--- config.mk ---
export PLATFORM = ihp-sg13g2
export DESIGN_NAME = regfile_wb_arbiter_flat
export DESIGN_NICKNAME = d
export VERILOG_FILES = /design/src/rtl/regfile_wb_arbiter_if.sv /design/src/rtl/regfile_wb_arbiter.sv /design/src/flat_wrapper.sv
export SDC_FILE = /design/constraint.sdc
export NUM_CORES = 1
export LEC_CHECK = 0
export BUFFER_PORTS_ARGS = -buffer_cell sg13g2_buf_2
export CORE_MARGIN = 24
export CORE_UTILIZATION = 60
export CTS_CLUSTER_DIAMETER = 40
export CTS_CLUSTER_SIZE = 5
export DETAILED_ROUTE_END_ITERATION = 8
export GPL_TIMING_DRIVEN = 0
export MAX_ROUTING_LAYER = Metal4
export PLACE_DENSITY = 0.95
export SYNTH_ARGS = -nofsm -noshare
export SYNTH_HDL_FRONTEND = slang
export SYNTH_SLANG_ARGS = --single-unit
--- constraint.sdc ---
create_clock -name clk -period 2.9 [get_ports clk]
set_input_delay 0.145 -clock clk [delete_from_list [all_inputs] [get_ports clk]]
set_output_delay 0.145 -clock clk [all_outputs]
set_load 0.1 [all_outputs]
--- src/rtl/regfile_wb_arbiter_if.sv ---
// Signal bundle for regfile_wb_arbiter: two write-back request ports, the register-file
// write port, and the read-side busy/forward outputs for rs1/rs2.
interface regfile_wb_arbiter_if;
  logic        req0_valid, req1_valid;
  logic [4:0]  req0_rd, req1_rd;
  logic [31:0] req0_data, req1_data;
  logic        req0_ready, req1_ready;
  logic        rf_we;
  logic [4:0]  rf_rd;
  logic [31:0] rf_din;
  logic [4:0]  rs1, rs2;
  logic        rs1_busy, rs2_busy;
  logic        fwd_rs1_valid, fwd_rs2_valid;
  logic [31:0] fwd_rs1_data, fwd_rs2_data;

  modport master (
    output req0_valid, req0_rd, req0_data, req1_valid, req1_rd, req1_data, rs1, rs2,
    input  req0_ready, req1_ready, rf_we, rf_rd, rf_din, rs1_busy, rs2_busy,
           fwd_rs1_valid, fwd_rs2_valid, fwd_rs1_data, fwd_rs2_data
  );

  modport slave (
    input  req0_valid, req0_rd, req0_data, req1_valid, req1_rd, req1_data, rs1, rs2,
    output req0_ready, req1_ready, rf_we, rf_rd, rf_din, rs1_busy, rs2_busy,
           fwd_rs1_valid, fwd_rs2_valid, fwd_rs1_data, fwd_rs2_data
  );
endinterface

--- src/rtl/regfile_wb_arbiter.sv ---
// Round-robin write-back arbiter: two DEPTH-entry queues drain one write per cycle (min 1 cycle),
// ready drops only when a queue is full; define WB_FORWARD_EN to forward pending data to rs1/rs2.
module regfile_wb_arbiter #(
  parameter int DEPTH = 2
) (
  input logic               clk,
  input logic               reset,
  regfile_wb_arbiter_if.slave wb
);
  localparam int AW = $clog2(DEPTH);

  logic [4:0]    q_rd   [2][DEPTH];
  logic [31:0]   q_data [2][DEPTH];
  logic [AW-1:0] rptr   [2];
  logic [AW-1:0] wptr   [2];
  logic [AW:0]   count  [2];
  logic          last_grant;

  logic [1:0]    req_valid;
  logic [4:0]    req_rd   [2];
  logic [31:0]   req_data [2];
  logic [1:0]    ready, push, pop, nonempty;
  logic          gnt_vld, gnt_sel;

  always_comb begin
    req_valid   = {wb.req1_valid, wb.req0_valid};
    req_rd[0]   = wb.req0_rd;
    req_rd[1]   = wb.req1_rd;
    req_data[0] = wb.req0_data;
    req_data[1] = wb.req1_data;
    for (int n = 0; n < 2; n++) begin
      ready[n]    = (count[n] != (AW+1)'(DEPTH));
      nonempty[n] = (count[n] != '0);
      // Writes to x0 are accepted but never stored.
      push[n]     = req_valid[n] && ready[n] && (req_rd[n] != 5'd0);
    end
  end

  assign wb.req0_ready = ready[0];
  assign wb.req1_ready = ready[1];

  always_comb begin
    gnt_vld = 1'b0;
    gnt_sel = 1'b0;
    if (!reset) begin
      if (nonempty == 2'b11) begin
        gnt_vld = 1'b1;
        gnt_sel = ~last_grant;
      end else if (nonempty[0]) begin
        gnt_vld = 1'b1;
        gnt_sel = 1'b0;
      end else if (nonempty[1]) begin
        gnt_vld = 1'b1;
        gnt_sel = 1'b1;
      end
    end
  end

  assign pop[0]    = gnt_vld && !gnt_sel;
  assign pop[1]    = gnt_vld &&  gnt_sel;
  assign wb.rf_we  = gnt_vld;
  assign wb.rf_rd  = gnt_vld ? q_rd[gnt_sel][rptr[gnt_sel]]   : 5'd0;
  assign wb.rf_din = gnt_vld ? q_data[gnt_sel][rptr[gnt_sel]] : 32'd0;

  always_ff @(posedge clk) begin
    if (reset) begin
      last_grant <= 1'b1;
      for (int n = 0; n < 2; n++) begin
        rptr[n]  <= '0;
        wptr[n]  <= '0;
        count[n] <= '0;
      end
    end else begin
      if (gnt_vld) last_grant <= gnt_sel;
      for (int n = 0; n < 2; n++) begin
        if (push[n]) begin
          q_rd[n][wptr[n]]   <= req_rd[n];
          q_data[n][wptr[n]] <= req_data[n];
          wptr[n]            <= wptr[n] + AW'(1);
        end
        if (pop[n]) rptr[n] <= rptr[n] + AW'(1);
        count[n] <= count[n] + (AW+1)'(push[n]) - (AW+1)'(pop[n]);
      end
    end
  end

  // Scan each queue oldest-to-youngest so the last match seen is the youngest.
  logic [4:0]  rs   [2];
  logic [1:0]  hit  [2];
`ifdef WB_FORWARD_EN
  logic [31:0] fdat [2][2];
  logic [1:0]  fwd_vld;
`endif

  always_comb begin
    rs[0] = wb.rs1;
    rs[1] = wb.rs2;
    for (int s = 0; s < 2; s++) begin
      hit[s] = '0;
`ifdef WB_FORWARD_EN
      fdat[s][0] = '0;
      fdat[s][1] = '0;
`endif
      for (int n = 0; n < 2; n++) begin
        for (int k = 0; k < DEPTH; k++) begin
          logic [AW-1:0] idx;
          idx = rptr[n] + AW'(k);
          if ((k < int'(count[n])) && (q_rd[n][idx] == rs[s])) begin
            hit[s][n] = 1'b1;
`ifdef WB_FORWARD_EN
            fdat[s][n] = q_data[n][idx];
`endif
          end
        end
      end
    end
  end

  assign wb.rs1_busy = (rs[0] != 5'd0) && (|hit[0]);
  assign wb.rs2_busy = (rs[1] != 5'd0) && (|hit[1]);

`ifdef WB_FORWARD_EN
  // A match in both queues has no defined age order, so the consumer stalls on busy instead.
  always_comb begin
    for (int s = 0; s < 2; s++) fwd_vld[s] = (rs[s] != 5'd0) && (hit[s][0] ^ hit[s][1]);
  end
  assign wb.fwd_rs1_valid = fwd_vld[0];
  assign wb.fwd_rs2_valid = fwd_vld[1];
  assign wb.fwd_rs1_data  = fwd_vld[0] ? (hit[0][0] ? fdat[0][0] : fdat[0][1]) : 32'd0;
  assign wb.fwd_rs2_data  = fwd_vld[1] ? (hit[1][0] ? fdat[1][0] : fdat[1][1]) : 32'd0;
`else
  assign wb.fwd_rs1_valid = 1'b0;
  assign wb.fwd_rs2_valid = 1'b0;
  assign wb.fwd_rs1_data  = 32'd0;
  assign wb.fwd_rs2_data  = 32'd0;
`endif
endmodule

--- src/flat_wrapper.sv ---
// flat-port wrapper written by rule: the top's interface ports become plain ports
module regfile_wb_arbiter_flat 
#(
  parameter int DEPTH = 2
)
  (clk, reset, wb_req0_valid, wb_req0_rd, wb_req0_data, wb_req1_valid, wb_req1_rd, wb_req1_data, wb_rs1, wb_rs2, wb_req0_ready, wb_req1_ready, wb_rf_we, wb_rf_rd, wb_rf_din, wb_rs1_busy, wb_rs2_busy, wb_fwd_rs1_valid, wb_fwd_rs2_valid, wb_fwd_rs1_data, wb_fwd_rs2_data);
  regfile_wb_arbiter_if wb_i ();
  input logic clk;
  input logic reset;
  input wire logic [$bits(wb_i.req0_valid)-1:0] wb_req0_valid;
  input wire logic [$bits(wb_i.req0_rd)-1:0] wb_req0_rd;
  input wire logic [$bits(wb_i.req0_data)-1:0] wb_req0_data;
  input wire logic [$bits(wb_i.req1_valid)-1:0] wb_req1_valid;
  input wire logic [$bits(wb_i.req1_rd)-1:0] wb_req1_rd;
  input wire logic [$bits(wb_i.req1_data)-1:0] wb_req1_data;
  input wire logic [$bits(wb_i.rs1)-1:0] wb_rs1;
  input wire logic [$bits(wb_i.rs2)-1:0] wb_rs2;
  output wire logic [$bits(wb_i.req0_ready)-1:0] wb_req0_ready;
  output wire logic [$bits(wb_i.req1_ready)-1:0] wb_req1_ready;
  output wire logic [$bits(wb_i.rf_we)-1:0] wb_rf_we;
  output wire logic [$bits(wb_i.rf_rd)-1:0] wb_rf_rd;
  output wire logic [$bits(wb_i.rf_din)-1:0] wb_rf_din;
  output wire logic [$bits(wb_i.rs1_busy)-1:0] wb_rs1_busy;
  output wire logic [$bits(wb_i.rs2_busy)-1:0] wb_rs2_busy;
  output wire logic [$bits(wb_i.fwd_rs1_valid)-1:0] wb_fwd_rs1_valid;
  output wire logic [$bits(wb_i.fwd_rs2_valid)-1:0] wb_fwd_rs2_valid;
  output wire logic [$bits(wb_i.fwd_rs1_data)-1:0] wb_fwd_rs1_data;
  output wire logic [$bits(wb_i.fwd_rs2_data)-1:0] wb_fwd_rs2_data;
  assign wb_i.req0_valid = wb_req0_valid;
  assign wb_i.req0_rd = wb_req0_rd;
  assign wb_i.req0_data = wb_req0_data;
  assign wb_i.req1_valid = wb_req1_valid;
  assign wb_i.req1_rd = wb_req1_rd;
  assign wb_i.req1_data = wb_req1_data;
  assign wb_i.rs1 = wb_rs1;
  assign wb_i.rs2 = wb_rs2;
  assign wb_req0_ready = wb_i.req0_ready;
  assign wb_req1_ready = wb_i.req1_ready;
  assign wb_rf_we = wb_i.rf_we;
  assign wb_rf_rd = wb_i.rf_rd;
  assign wb_rf_din = wb_i.rf_din;
  assign wb_rs1_busy = wb_i.rs1_busy;
  assign wb_rs2_busy = wb_i.rs2_busy;
  assign wb_fwd_rs1_valid = wb_i.fwd_rs1_valid;
  assign wb_fwd_rs2_valid = wb_i.fwd_rs2_valid;
  assign wb_fwd_rs1_data = wb_i.fwd_rs1_data;
  assign wb_fwd_rs2_data = wb_i.fwd_rs2_data;
  regfile_wb_arbiter #(.DEPTH(DEPTH)) u_core (.clk(clk), .reset(reset), .wb(wb_i));
endmodule
--- ihp-sg13g2_excerpts/config.mk ---
# Some lines of ihp-sg13g2/config.mk
# The design's config.mk overrides what is set with ?=.
export DONT_USE_CELLS += \
sg13g2_lgcp_1 \
sg13g2_sighold \
sg13g2_slgcp_1 \
sg13g2_dfrbp_2
export CORE_MARGIN ?= 17.5
export PLACE_DENSITY ?= 0.65
export MIN_ROUTING_LAYER    ?= Metal2
export MAX_ROUTING_LAYER    ?= Metal5
--- ihp-sg13g2_excerpts/tech.lef ---
# Some lines of ihp-sg13g2/lef/sg13g2_tech.lef
LAYER Metal1
  TYPE ROUTING ;
  DIRECTION HORIZONTAL ;
  PITCH 0.42 ;
  WIDTH 0.16 ;
END Metal1
LAYER Metal2
  TYPE ROUTING ;
  DIRECTION VERTICAL ;
  PITCH 0.48 ;
  WIDTH 0.20 ;
END Metal2
LAYER Metal3
  TYPE ROUTING ;
  DIRECTION HORIZONTAL ;
  PITCH 0.42 ;
  WIDTH 0.20 ;
END Metal3
LAYER Metal4
  TYPE ROUTING ;
  DIRECTION VERTICAL ;
  PITCH 0.48 ;
  WIDTH 0.20 ;
END Metal4
LAYER Metal5
  TYPE ROUTING ;
  DIRECTION HORIZONTAL ;
  PITCH 0.42 ;
  WIDTH 0.20 ;
END Metal5
# Some lines of ihp-sg13g2/lef/sg13g2_stdcell.lef
SITE CoreSite
  CLASS CORE ;
  SIZE 0.48 BY 3.78 ;
END CoreSite
--- ihp-sg13g2_excerpts/setRC.tcl ---
# Some lines of ihp-sg13g2/setRC.tcl
# Resistance in kohm and capacitance in pF, per um of wire. Final timing uses extracted values instead.
set_layer_rc -layer Metal2 -resistance 2.53519E-03 -capacitance 1.69121E-04
set_layer_rc -layer Metal3 -resistance 1.54329E-03 -capacitance 1.82832E-04
set_layer_rc -layer Metal4 -resistance 6.31424E-04 -capacitance 1.66454E-04
set_layer_rc -layer Metal5 -resistance 6.84051E-04 -capacitance 8.57431E-05
set_wire_rc -signal -resistance 2.07259E-03 -capacitance 1.73072E-04
set_wire_rc -clock -resistance 2.48603E-03 -capacitance 1.44812E-04
--- ihp-sg13g2_excerpts/cells.lib ---
/* Parts of the Liberty data used for synthesis and timing (excerpt, values as in the source).
   Cells: for some kinds of gate, the type with the most instances after synthesis of the first run.
   Some cells of the worst setup path after synthesis of the first run are included. Some of that
   path's arcs have their delay table, in full. Further tables are examples, with their first few
   index points only. Other cells, attributes and tables are omitted. */
/* ihp-sg13g2/lib/sg13g2_stdcell_typ_1p20V_25C.lib */
library (sg13g2_stdcell_typ_1p20V_25C) {
  delay_model : table_lookup;
  capacitive_load_unit (1,pf);
  leakage_power_unit : "1pW";
  time_unit : "1ns";
  voltage_unit : "1V";
  nom_temperature : 25;
  nom_voltage : 1.2;
  operating_conditions (sg13g2_stdcell_typ_1p20V_25C) {
    process : 1;
    temperature : 25;
    voltage : 1.2;
  }
  power_lut_template (POWER_7x7ds1) {
    variable_1 : input_transition_time;
    variable_2 : total_output_net_capacitance;
  }
  lu_table_template (TIMING_DELAY_7x7ds1) {
    variable_1 : input_net_transition;
    variable_2 : total_output_net_capacitance;
  }
  power_lut_template (passive_POWER_7x1ds1) {
    variable_1 : input_transition_time;
  }
  cell (sg13g2_buf_1) {
    area : 7.2576;
    cell_leakage_power : 110.317;
    pin (X) {
      direction : "output";
      function : "A";
    }
    pin (A) {
      direction : "input";
      capacitance : 0.00226339;
      rise_capacitance : 0.00229273;
      fall_capacitance : 0.00223405;
    }
  }
  cell (sg13g2_buf_2) {
    area : 9.072;
    pin (X) {
      direction : "output";
      function : "A";
      timing () {
        related_pin : "A";
        timing_sense : positive_unate;
        timing_type : combinational;
        cell_fall (TIMING_DELAY_7x7ds1) {
          index_1 ("0.0186, 0.0966, 0.174, 0.3294, 0.6408, 1.263, 2.5074");
          index_2 ("0.001, 0.0468, 0.078, 0.1296, 0.216, 0.36, 0.6");
          values ( \
            "0.0610477, 0.122568, 0.157706, 0.215185, 0.311077, 0.470558, 0.736255", \
            "0.0973287, 0.160149, 0.195372, 0.252816, 0.348678, 0.508213, 0.773823", \
            "0.121182, 0.185907, 0.221283, 0.278717, 0.374545, 0.533945, 0.799671", \
            "0.154834, 0.224317, 0.259635, 0.317004, 0.4127, 0.572011, 0.837483", \
            "0.200369, 0.278554, 0.314848, 0.371552, 0.466412, 0.625818, 0.890958", \
            "0.25536, 0.348347, 0.386094, 0.442896, 0.537948, 0.696205, 0.961124", \
            "0.323575, 0.436744, 0.478766, 0.539276, 0.635419, 0.794093, 1.05872" \
          );
        }
      }
    }
    pin (A) {
      direction : "input";
      capacitance : 0.00261926;
      rise_capacitance : 0.002663;
      fall_capacitance : 0.00257552;
    }
  }
  cell (sg13g2_dfrbpq_1) {
    area : 48.9888;
    cell_leakage_power : 510.516;
    pin (Q) {
      direction : "output";
      function : "IQ";
    }
    pin (CLK) {
      direction : "input";
      capacitance : 0.00276968;
      rise_capacitance : 0.00296935;
      fall_capacitance : 0.00253673;
      internal_power () {
        rise_power (passive_POWER_7x1ds1) {
          index_1 ("0.0186, 0.0966, 0.174");
          values ( \
            "0.0110468, 0.0106605, 0.0106869" \
          );
        }
      }
    }
    pin (D) {
      direction : "input";
      capacitance : 0.00141962;
      rise_capacitance : 0.00140953;
      fall_capacitance : 0.00142972;
    }
    pin (RESET_B) {
      direction : "input";
      capacitance : 0.00508666;
      rise_capacitance : 0.00509659;
      fall_capacitance : 0.00507838;
    }
    ff (IQ,IQN) {
      clear : "RESET_B'";
      clocked_on : "CLK";
      next_state : "D";
    }
  }
  cell (sg13g2_mux2_1) {
    area : 18.144;
    cell_leakage_power : 246.339;
    pin (X) {
      direction : "output";
      function : "(!S*A0)+(S*A1)";
      internal_power () {
        related_pin : "S";
        rise_power (POWER_7x7ds1) {
          index_1 ("0.0186, 0.0966, 0.174");
          index_2 ("0.001, 0.0234");
          values ( \
            "0.00907677, 0.00945737", \
            "0.00898543, 0.00934673", \
            "0.00895423, 0.00924473" \
          );
        }
      }
    }
    pin (A0) {
      direction : "input";
      capacitance : 0.00278055;
      rise_capacitance : 0.00282301;
      fall_capacitance : 0.00273808;
    }
    pin (A1) {
      direction : "input";
      capacitance : 0.00288461;
      rise_capacitance : 0.0029269;
      fall_capacitance : 0.00284232;
    }
    pin (S) {
      direction : "input";
      capacitance : 0.00505031;
      rise_capacitance : 0.00509659;
      fall_capacitance : 0.00500403;
    }
  }
  cell (sg13g2_nor2_1) {
    area : 7.2576;
    cell_leakage_power : 82.9235;
    pin (Y) {
      direction : "output";
      function : "!(A+B)";
    }
    pin (A) {
      direction : "input";
      capacitance : 0.00304068;
      rise_capacitance : 0.00301218;
      fall_capacitance : 0.00306918;
    }
    pin (B) {
      direction : "input";
      capacitance : 0.00291906;
      rise_capacitance : 0.00299277;
      fall_capacitance : 0.00284534;
    }
  }
  cell (sg13g2_o21ai_1) {
    area : 9.072;
    pin (Y) {
      direction : "output";
      function : "!((A1+A2)*B1)";
      timing () {
        related_pin : "A1";
        timing_sense : negative_unate;
        timing_type : combinational;
        cell_rise (TIMING_DELAY_7x7ds1) {
          index_1 ("0.0186, 0.0966, 0.174, 0.3294, 0.6408, 1.263, 2.5074");
          index_2 ("0.001, 0.0234, 0.039, 0.0648, 0.108, 0.18, 0.3");
          values ( \
            "0.0668415, 0.223627, 0.330984, 0.508018, 0.804765, 1.29807, 2.12143", \
            "0.0953483, 0.256032, 0.363672, 0.540956, 0.837477, 1.33134, 2.15476", \
            "0.113884, 0.283765, 0.391799, 0.569293, 0.86581, 1.36012, 2.18272", \
            "0.14018, 0.334521, 0.447091, 0.626565, 0.923634, 1.41808, 2.24234", \
            "0.177062, 0.419033, 0.545726, 0.737104, 1.04045, 1.5361, 2.35958", \
            "0.230108, 0.545586, 0.69841, 0.92049, 1.25197, 1.76604, 2.59242", \
            "0.311662, 0.729801, 0.929623, 1.20332, 1.59581, 2.17108, 3.04503" \
          );
        }
      }
    }
    pin (A1) {
      direction : "input";
      capacitance : 0.00337155;
      rise_capacitance : 0.00346418;
      fall_capacitance : 0.00327892;
    }
    pin (A2) {
      direction : "input";
      capacitance : 0.0033406;
      rise_capacitance : 0.00352754;
      fall_capacitance : 0.00315366;
    }
    pin (B1) {
      direction : "input";
      capacitance : 0.00320963;
      rise_capacitance : 0.00329962;
      fall_capacitance : 0.00311964;
    }
  }
}
Cells and area after synthesis of the first run, for the excerpt's cell types
{ "synth_cell_usage": {"columns": ["cell", "count", "total_area_um2"], "rows": [
  ["mux2_1", 200, 3628.8],
  ["dfrbpq_1", 157, 7691.2],
  ["buf_1", 84, 609.6],
  ["nor2_1", 79, 573.4],
  ["buf_2", 18, 163.3],
  ["o21ai_1", 12, 108.9],
  ["other types (28)", 233, 2823.0],
  ["total", 783, 15598.2]
]} }

Slew, load and delay along the worst setup path after synthesis of the first run
OpenSTA, ideal clock, no wires.
{ "synth_launch": {"path_type": "register -> output", "launch_clk_at_ns": 0.0000} }
{ "synth_path_arcs": {"columns": ["cell", "pins", "edge_in_out", "input_slew_ns", "load_cap_pF", "arc_delay_ns", "t_out_ns"], "rows": [
  ["dfrbpq_1", "CLK->Q", "rise->fall", 0.0000, 0.0168, 0.1839, 0.1839],
  ["buf_16", "A->X", "fall->fall", 0.0597, 0.0283, 0.0875, 0.2714],
  ["o21ai_1", "A2->Y", "fall->rise", 0.0227, 0.0027, 0.0718, 0.3432],
  ["buf_2", "A->X", "rise->rise", 0.0644, 0.0191, 0.1059, 0.4491],
  ["nand3b_1", "C->Y", "rise->fall", 0.0515, 0.0026, 0.0805, 0.5296],
  ["buf_2", "A->X", "fall->fall", 0.0524, 0.0113, 0.0907, 0.6203],
  ["buf_4", "A->X", "fall->fall", 0.0316, 0.0285, 0.0878, 0.7081],
  ["buf_2", "A->X", "fall->fall", 0.0368, 0.0309, 0.1099, 0.8180],
  ["o21ai_1", "A1->Y", "fall->rise", 0.0593, 0.1000, 0.7669, 1.5849]
]} }
{ "synth_path_end": {"t_arrival_ns": 1.5849, "required_ns": 2.7550, "slack_ns": 1.1701} }

==> flow_summary.ini, run 1 <==
[status]
outcome = finished, violations left
violations = fanout limit

[sta]
min_period_ns = 2.61
finalHoldViolations = 0
drv_slew = 0
drv_fanout = 1
timing.final.ws_setup_ns = 0.292
tightest_slew_ns = 0.423
relSlewSlack_pct = 83.1
setup_viol = 0
setup_tns_ns = 0
max_freq_mhz = 384
clock_skew_ns = 0.0318
finalCritPeriodShare_pct = 89.9
grt_setup_unrepaired = no

[route]
drt-metal2-wl_um = 22800
antenna_left = 0
vias = 7542
avgRoutedWirePerCell_um = 33.8
dr.pass1.iters = 5
wl_um = 43600
dr_wl_metal3_um = 16500
vias_per_cell = 5.84
dr_wl_metal4_um = 4290
drtIter0Drc = 775
route.detailed.drc = 0

[floorplanning]
die_h_um = 209
die_x_um = 209
fp.coreArea_mm2 = 0.0255
num_io_pins = 196
rows = 42
start_util_pct = 61.1
fp.dieArea_mm2 = 0.0438
tap_cells = 0

[clock_network]
cts_made_buffers = 49
cts-resized-gates = 0
clkTransAtPathRegs_ns = 0.03
ctsHtreeMaxLevel = 5
root_buffer = buf_8
clk_path_buf_depth = 3
cts_tree = done
clk_latency_ns = 0.39
cts_setup_buffers = 0
clock_sink_count = 157

[hold_path]
hp-class = input pin to register

[placement]
dp_cells = 1165
place_ws_ns = 0.876
portBuffers = 120
dp_hpwl_um = 27500
gp_congestion = 0.826

[pwr]
p_leak_nw = 476
fin_total_pwr_mw = 8.93
cellPowerDensity_mw_per_mm2 = 419
vdd_drop_max_uv = 10700

[yosys]
ys_seq_elements = 157
synth_top_area_share_pct = 49.3
syn-instance-count = 783
yosys_most_used_dff = dfrbpq_1
yosysTopAreaCell = dfrbpq_1
synth.avg_cell_area_um2 = 19.9
yosysMostFrequentCell = mux2_1
seq_area_frac_synth_pct = 49.3
synthTopCellsByArea = dfrbpq_1 49%, mux2_1 23%, buf_1 3.9%, a21oi_1 3.8%, nor2_1 3.7%
synth_common_cells = 200 x mux2_1, 157 x dfrbpq_1, 84 x buf_1
synth_cell_type_count = 34
syn-cell-area_mm2 = 0.0156
yosys_warnings = 1

[critical_path]
worstSetupPathType = register to primary output
required_ns = 2.76
path_max_fanout = 8
startpoint_type = register
critPathCaptureType = primary output
critPathArrivalTime_ns = 2.46

[global_route]
grt_max_degree = 17
grt_pass1_vias = 7532
grt-ovfl-total = 0
grt_pass1_wl_um = 62700
grt_antenna_before_repair = 0
track_usage_pct = 18.0

[finish]
multi_input_area_mm2 = 0.00640
areaGrowthSynthToFinish_pct = 36.7
diodes = 0
fin_cells = 1291
seq_area_mm2 = 0.00769
fillers = 803
drive_gt1_share_pct = 16.7
fin_nets = 1378

[flow_run]
cap_violations = 0
critical path, cell delays in order, from the launching register on:
cell	delay (ns)
dfrbpq_1	0.17
buf_2	0.09
buf_4	0.10
buf_1	0.19
buf_4	0.16
buf_1	0.20
buf_1	0.18
buf_1	0.27
a21oi_1	0.14
nor2_1	0.13
a21oi_1	0.09
nor2_1	0.12
buf_2	0.25
registers in the layout, indices dropped and copies added, names as in the netlist:
register,cells
u_core.count,4
u_core.last_grant,1
u_core.q_data,128
u_core.q_rd,20
u_core.rptr,2
u_core.wptr,2
power by group:
group          switching (mW)  total, mW  internal (mW)
sequential              0.286       4.01           3.72
combinational            1.45       2.50           1.04
clock                   0.781       2.42           1.64
total                    2.52       8.93           6.41
cell type report:
cell class,count,share of cell area [%]
Inverter,13,0.366
Buffer,125,6.63
Clock inverter,3,0.0766
Timing Repair Buffer,235,12.2
Multi-Input combinational cell,486,30.0
Clock buffer,49,7.06
Sequential cell,157,36.1
Tie cell,223,7.59
placed cells by master, fill, tap and decap left out, types with 2 or more instances in the layout:
master,synthesis,layout
a221oi_1,2,2
nor2_1,79,79
dfrbpq_1,157,157
mux2_1,200,200
buf_1,84,125
tiehi,1,157
nand2_1,6,6
buf_4,6,6
xor2_1,31,31
o21ai_1,12,12
a21o_1,3,3
nand3b_1,3,3
nand2b_1,2,2
inv_1,11,14
dlygate4sd3_1,0,74
a21oi_1,66,66
a22oi_1,6,6
tielo,1,66
xnor2_1,14,14
buf_16,7,23
buf_8,10,43
nor2b_1,34,34
and2_1,5,5
buf_2,18,138
nor4_1,11,11
nand3_1,5,5
repair_timing:
| item | 4_1_cts | 5_1_grt |
|---|---|---|
| hold endpoints to repair | 147 | 0 |
| setup endpoints to repair | 0 | 0 |
| hold buffers | 74 | 0 |
per-layer routing:
metal | share of wire (%) | global-route usage (%) | up-vias
Metal1 | - | - | 3526
Metal2 | 52 | 34.8 | 3508
Metal3 | 38 | 17.6 | 508
Metal4 | 9.8 | 1.80 | 0
Metal5 | 0 | - | -
metrics by stage:
stage / cell area (um2) / hold WS, ns / utilization (%)
3_5_place_dp: 18600 / 0.308 / 72.8
5_1_grt: 21300 / 0.0852 / 83.5
4_1_cts: 21300 / 0.0496 / 83.5
3_3_place_gp: 18300 / 0.306 / 71.6
2_1_floorplan: 17200 / 0.276 / -
6_report: 21300 / 0.0615 / 83.5
cells by family after synthesis:
kind of cell	count (synthesis)	synth area share, %
buffers and inverters	138	9.56
DFF	157	49.3
AOI/OAI and AO/OA	89	5.38
and+or+nand+nor	152	8.20
xor gates and xnor gates	45	4.19
other	2	0.0931
muxes	200	23.3
worst paths after layout:
| path | startpoint | endpoint | slack [ns] | depth (start not counted) |
|---|---|---|---|---|
| max | u_core.rptr[1] | wb_rf_din[21] | 0.29 | 12 |
| min | reset | u_core.wptr[0][0] | 0.06 | 3 |
| max reg2reg | u_core.count[0][0] | u_core.q_data[0][19] | 0.87 | 11 |
| min reg2reg | u_core.q_data[0][28] | u_core.q_data[0][28] | 0.31 | 1 |
No activity file was read; power rests on OpenSTA's default activity.
==> run 2, diff against run 1 <==
--- a/config.mk
+++ b/config.mk
@@ -7,13 +7,13 @@
 export LEC_CHECK = 0
 export BUFFER_PORTS_ARGS = -buffer_cell sg13g2_buf_2
 export CORE_MARGIN = 24
-export CORE_UTILIZATION = 60
+export CORE_UTILIZATION = 56
 export CTS_CLUSTER_DIAMETER = 40
 export CTS_CLUSTER_SIZE = 5
 export DETAILED_ROUTE_END_ITERATION = 8
 export GPL_TIMING_DRIVEN = 0
 export MAX_ROUTING_LAYER = Metal4
-export PLACE_DENSITY = 0.95
+export PLACE_DENSITY = 0.92
 export SYNTH_ARGS = -nofsm -noshare
 export SYNTH_HDL_FRONTEND = slang
 export SYNTH_SLANG_ARGS = --single-unit
==> constraint.sdc (replaced) <==
create_clock -name clk -period 2.55 [get_ports clk]
set_input_delay 0.1275 -clock clk [delete_from_list [all_inputs] [get_ports clk]]
set_output_delay 0.1275 -clock clk [all_outputs]
set_load 0.1 [all_outputs]
==> run 2 against run 1 <==
Effect of this change: wire length fell by 13%; the run still ends with fanout limit unresolved; final area is essentially flat; cell count is the same; count of clock-buffer cells in the layout unchanged; sequential power is 13% higher; via count shrank 9.7%; critical endpoint is now wb_rf_din[14]; core utilization decreased by 4.7 points; setup slack got worse by 0.063 ns; first-iteration DRC count decreased by 45%; global-route usage fell by 2.6 points.
==> flow_summary.ini, run 2 (synthesis gave the netlist of run 1 again) <==
[route]
vias_per_cell = 5.28
avgRoutedWirePerCell_um = 29.4
vias = 6813
wl_um = 37900
antenna_left = 0
route.detailed.drc = 0
drtIter0Drc = 425
dr.pass1.iters = 5

[critical_path]
critPathArrivalTime_ns = 2.19
required_ns = 2.42
path_max_fanout = 8
r2r_end = u_core.q_data[0][16]
worst_r2r_path_depth = 11
startpoint_type = register
worstSetupPathType = register to primary output
rr_startpoint = u_core.count[0][0]
rrSetupSlack_ns = 0.65
cp_cell_sequence = buf_2, buf_4, buf_2, buf_4, buf_1, buf_1, buf_1, a21oi_1, nor2_1, a21oi_1, nor2_1, buf_4
max_stage_delay_ns = 0.21
crit_slowest_cell = buf_1
critPathCaptureType = primary output

[sta]
setup_tns_ns = 0
relSlewSlack_pct = 82.9
min_period_ns = 2.32
drv_slew = 0
drv_fanout = 1
tightest_slew_ns = 0.429
setup_viol = 0
clock_skew_ns = 0.00880
grt_setup_unrepaired = no
finalHoldViolations = 0
max_freq_mhz = 431
finalCritPeriodShare_pct = 91.0
timing.final.ws_setup_ns = 0.229

[floorplanning]
fp.coreArea_mm2 = 0.0271
die_h_um = 215
rows = 43
start_util_pct = 57.6
die_x_um = 215
num_io_pins = 196
fp.dieArea_mm2 = 0.0462
tap_cells = 0

[pwr]
p_leak_nw = 562
vdd_drop_max_uv = 12000
fin_total_pwr_mw = 9.99
cellPowerDensity_mw_per_mm2 = 468

[global_route]
grt_antenna_before_repair = 0
track_usage_pct = 15.4
grt-ovfl-total = 0
grt_pass1_vias = 7379
grt_pass1_wl_um = 57000
grt_max_degree = 17

[hold_path]
min_to = u_core.wptr[0][0]
hp-class = input pin to register
min_from = reset
hold_depth = 3

[clock_network]
cts_tree = done
cts_made_buffers = 49
ctsHtreeMaxLevel = 5
root_buffer = buf_8
clk_path_buf_depth = 3
clock_sink_count = 157
clk_latency_ns = 0.37
clkTransAtPathRegs_ns = 0.03

[placement]
place_ws_ns = 0.537
portBuffers = 120
gp_congestion = 0.720
dp_hpwl_um = 27200
place_area_mm2 = 0.0186

[finish]
final_cell_mix = 200 x mux2_1, 157 x dfrbpq_1, 157 x tiehi, 137 x buf_2, 124 x buf_1
diodes = 0
final_common_cell = mux2_1
drive_gt1_share_pct = 16.8
largest_reg_flops = 128
fin_nets = 1378
final_area_mm2 = 0.0213
post-route-util_pct = 78.8
areaGrowthSynthToFinish_pct = 36.7
fillers = 972

[status]
outcome = finished, violations left
violations = fanout limit

[flow_run]
cap_violations = 0
## run 2: cell count changes in the layout (fill, tap and decap cells not counted)
cell | before | now
buf_4 | 6 | 8
buf_2 | 138 | 137
buf_1 | 125 | 124
## run 2: cell type report
| type | instances | area [um2] | share of cell area, % |
|---|---|---|---|
| Clock buffer | 49 | 1500 | 7.05 |
| Clock inverter | 3 | 16.3 | 0.0766 |
| Buffer | 125 | 1410 | 6.63 |
| Inverter | 13 | 78.0 | 0.366 |
| Sequential cell | 157 | 7690 | 36.1 |
| Multi-Input combinational cell | 486 | 6400 | 30.0 |
| Timing Repair Buffer | 235 | 2610 | 12.2 |
| Tie cell | 223 | 1620 | 7.59 |
## run 2: worst max path at each step
stage,from,slack (ns),endpoint,cells after the start
after floorplan,u_core.count[0][0],0.84,wb_rf_rd[0],8
after global placement,u_core.rptr[0],1.05,wb_rf_din[3],7
after detailed placement,u_core.rptr[1],0.54,wb_rf_din[29],12
after CTS,u_core.rptr[1],0.12,wb_rf_din[29],12
after global routing,u_core.rptr[1],0.07,wb_rf_din[14],12
final,u_core.rptr[1],0.23,wb_rf_din[14],12
## run 2: timing repair
action                                  CTS  global route
endpoints found under the setup margin    0             6
hold buffers                             74             0
gates resized for setup                   0             3
endpoints found under the hold margin   148             0
setup buffers                             0             0
## run 2: where the power goes
group / internal (mW) / switching [mW]
Clock: 1.86 / 0.853
Combinational: 1.19 / 1.56
Sequential: 4.24 / 0.288
## run 2: critical path: cells and delay by family, from the launching register on
family	cells	cell delay [ns]
buf+inv	8	1.18
compound gates	2	0.24
flops	1	0.18
simple gates	2	0.22
## run 2: stage by stage
| step | hold slack [ns] | std cells |
|---|---|---|
| 5_1_grt | 0.0537 | 1291 |
| 3_5_place_dp | 0.308 | 1165 |
| 2_1_floorplan | 0.259 | 1004 |
| 3_3_place_gp | 0.306 | 1124 |
| 6_report | 0.0465 | 1291 |
| 4_1_cts | 0.0362 | 1291 |
## run 2: routing by layer
layer / wire [um] / track usage, % / share of wire, % / up-vias
Metal5: 0 / - / 0 / -
Metal2: 20300 / 28.9 / 53 / 3062
Metal4: 1920 / 0.772 / 5.1 / 0
Metal3: 15700 / 16.2 / 41 / 232
Metal1: - / - / - / 3519
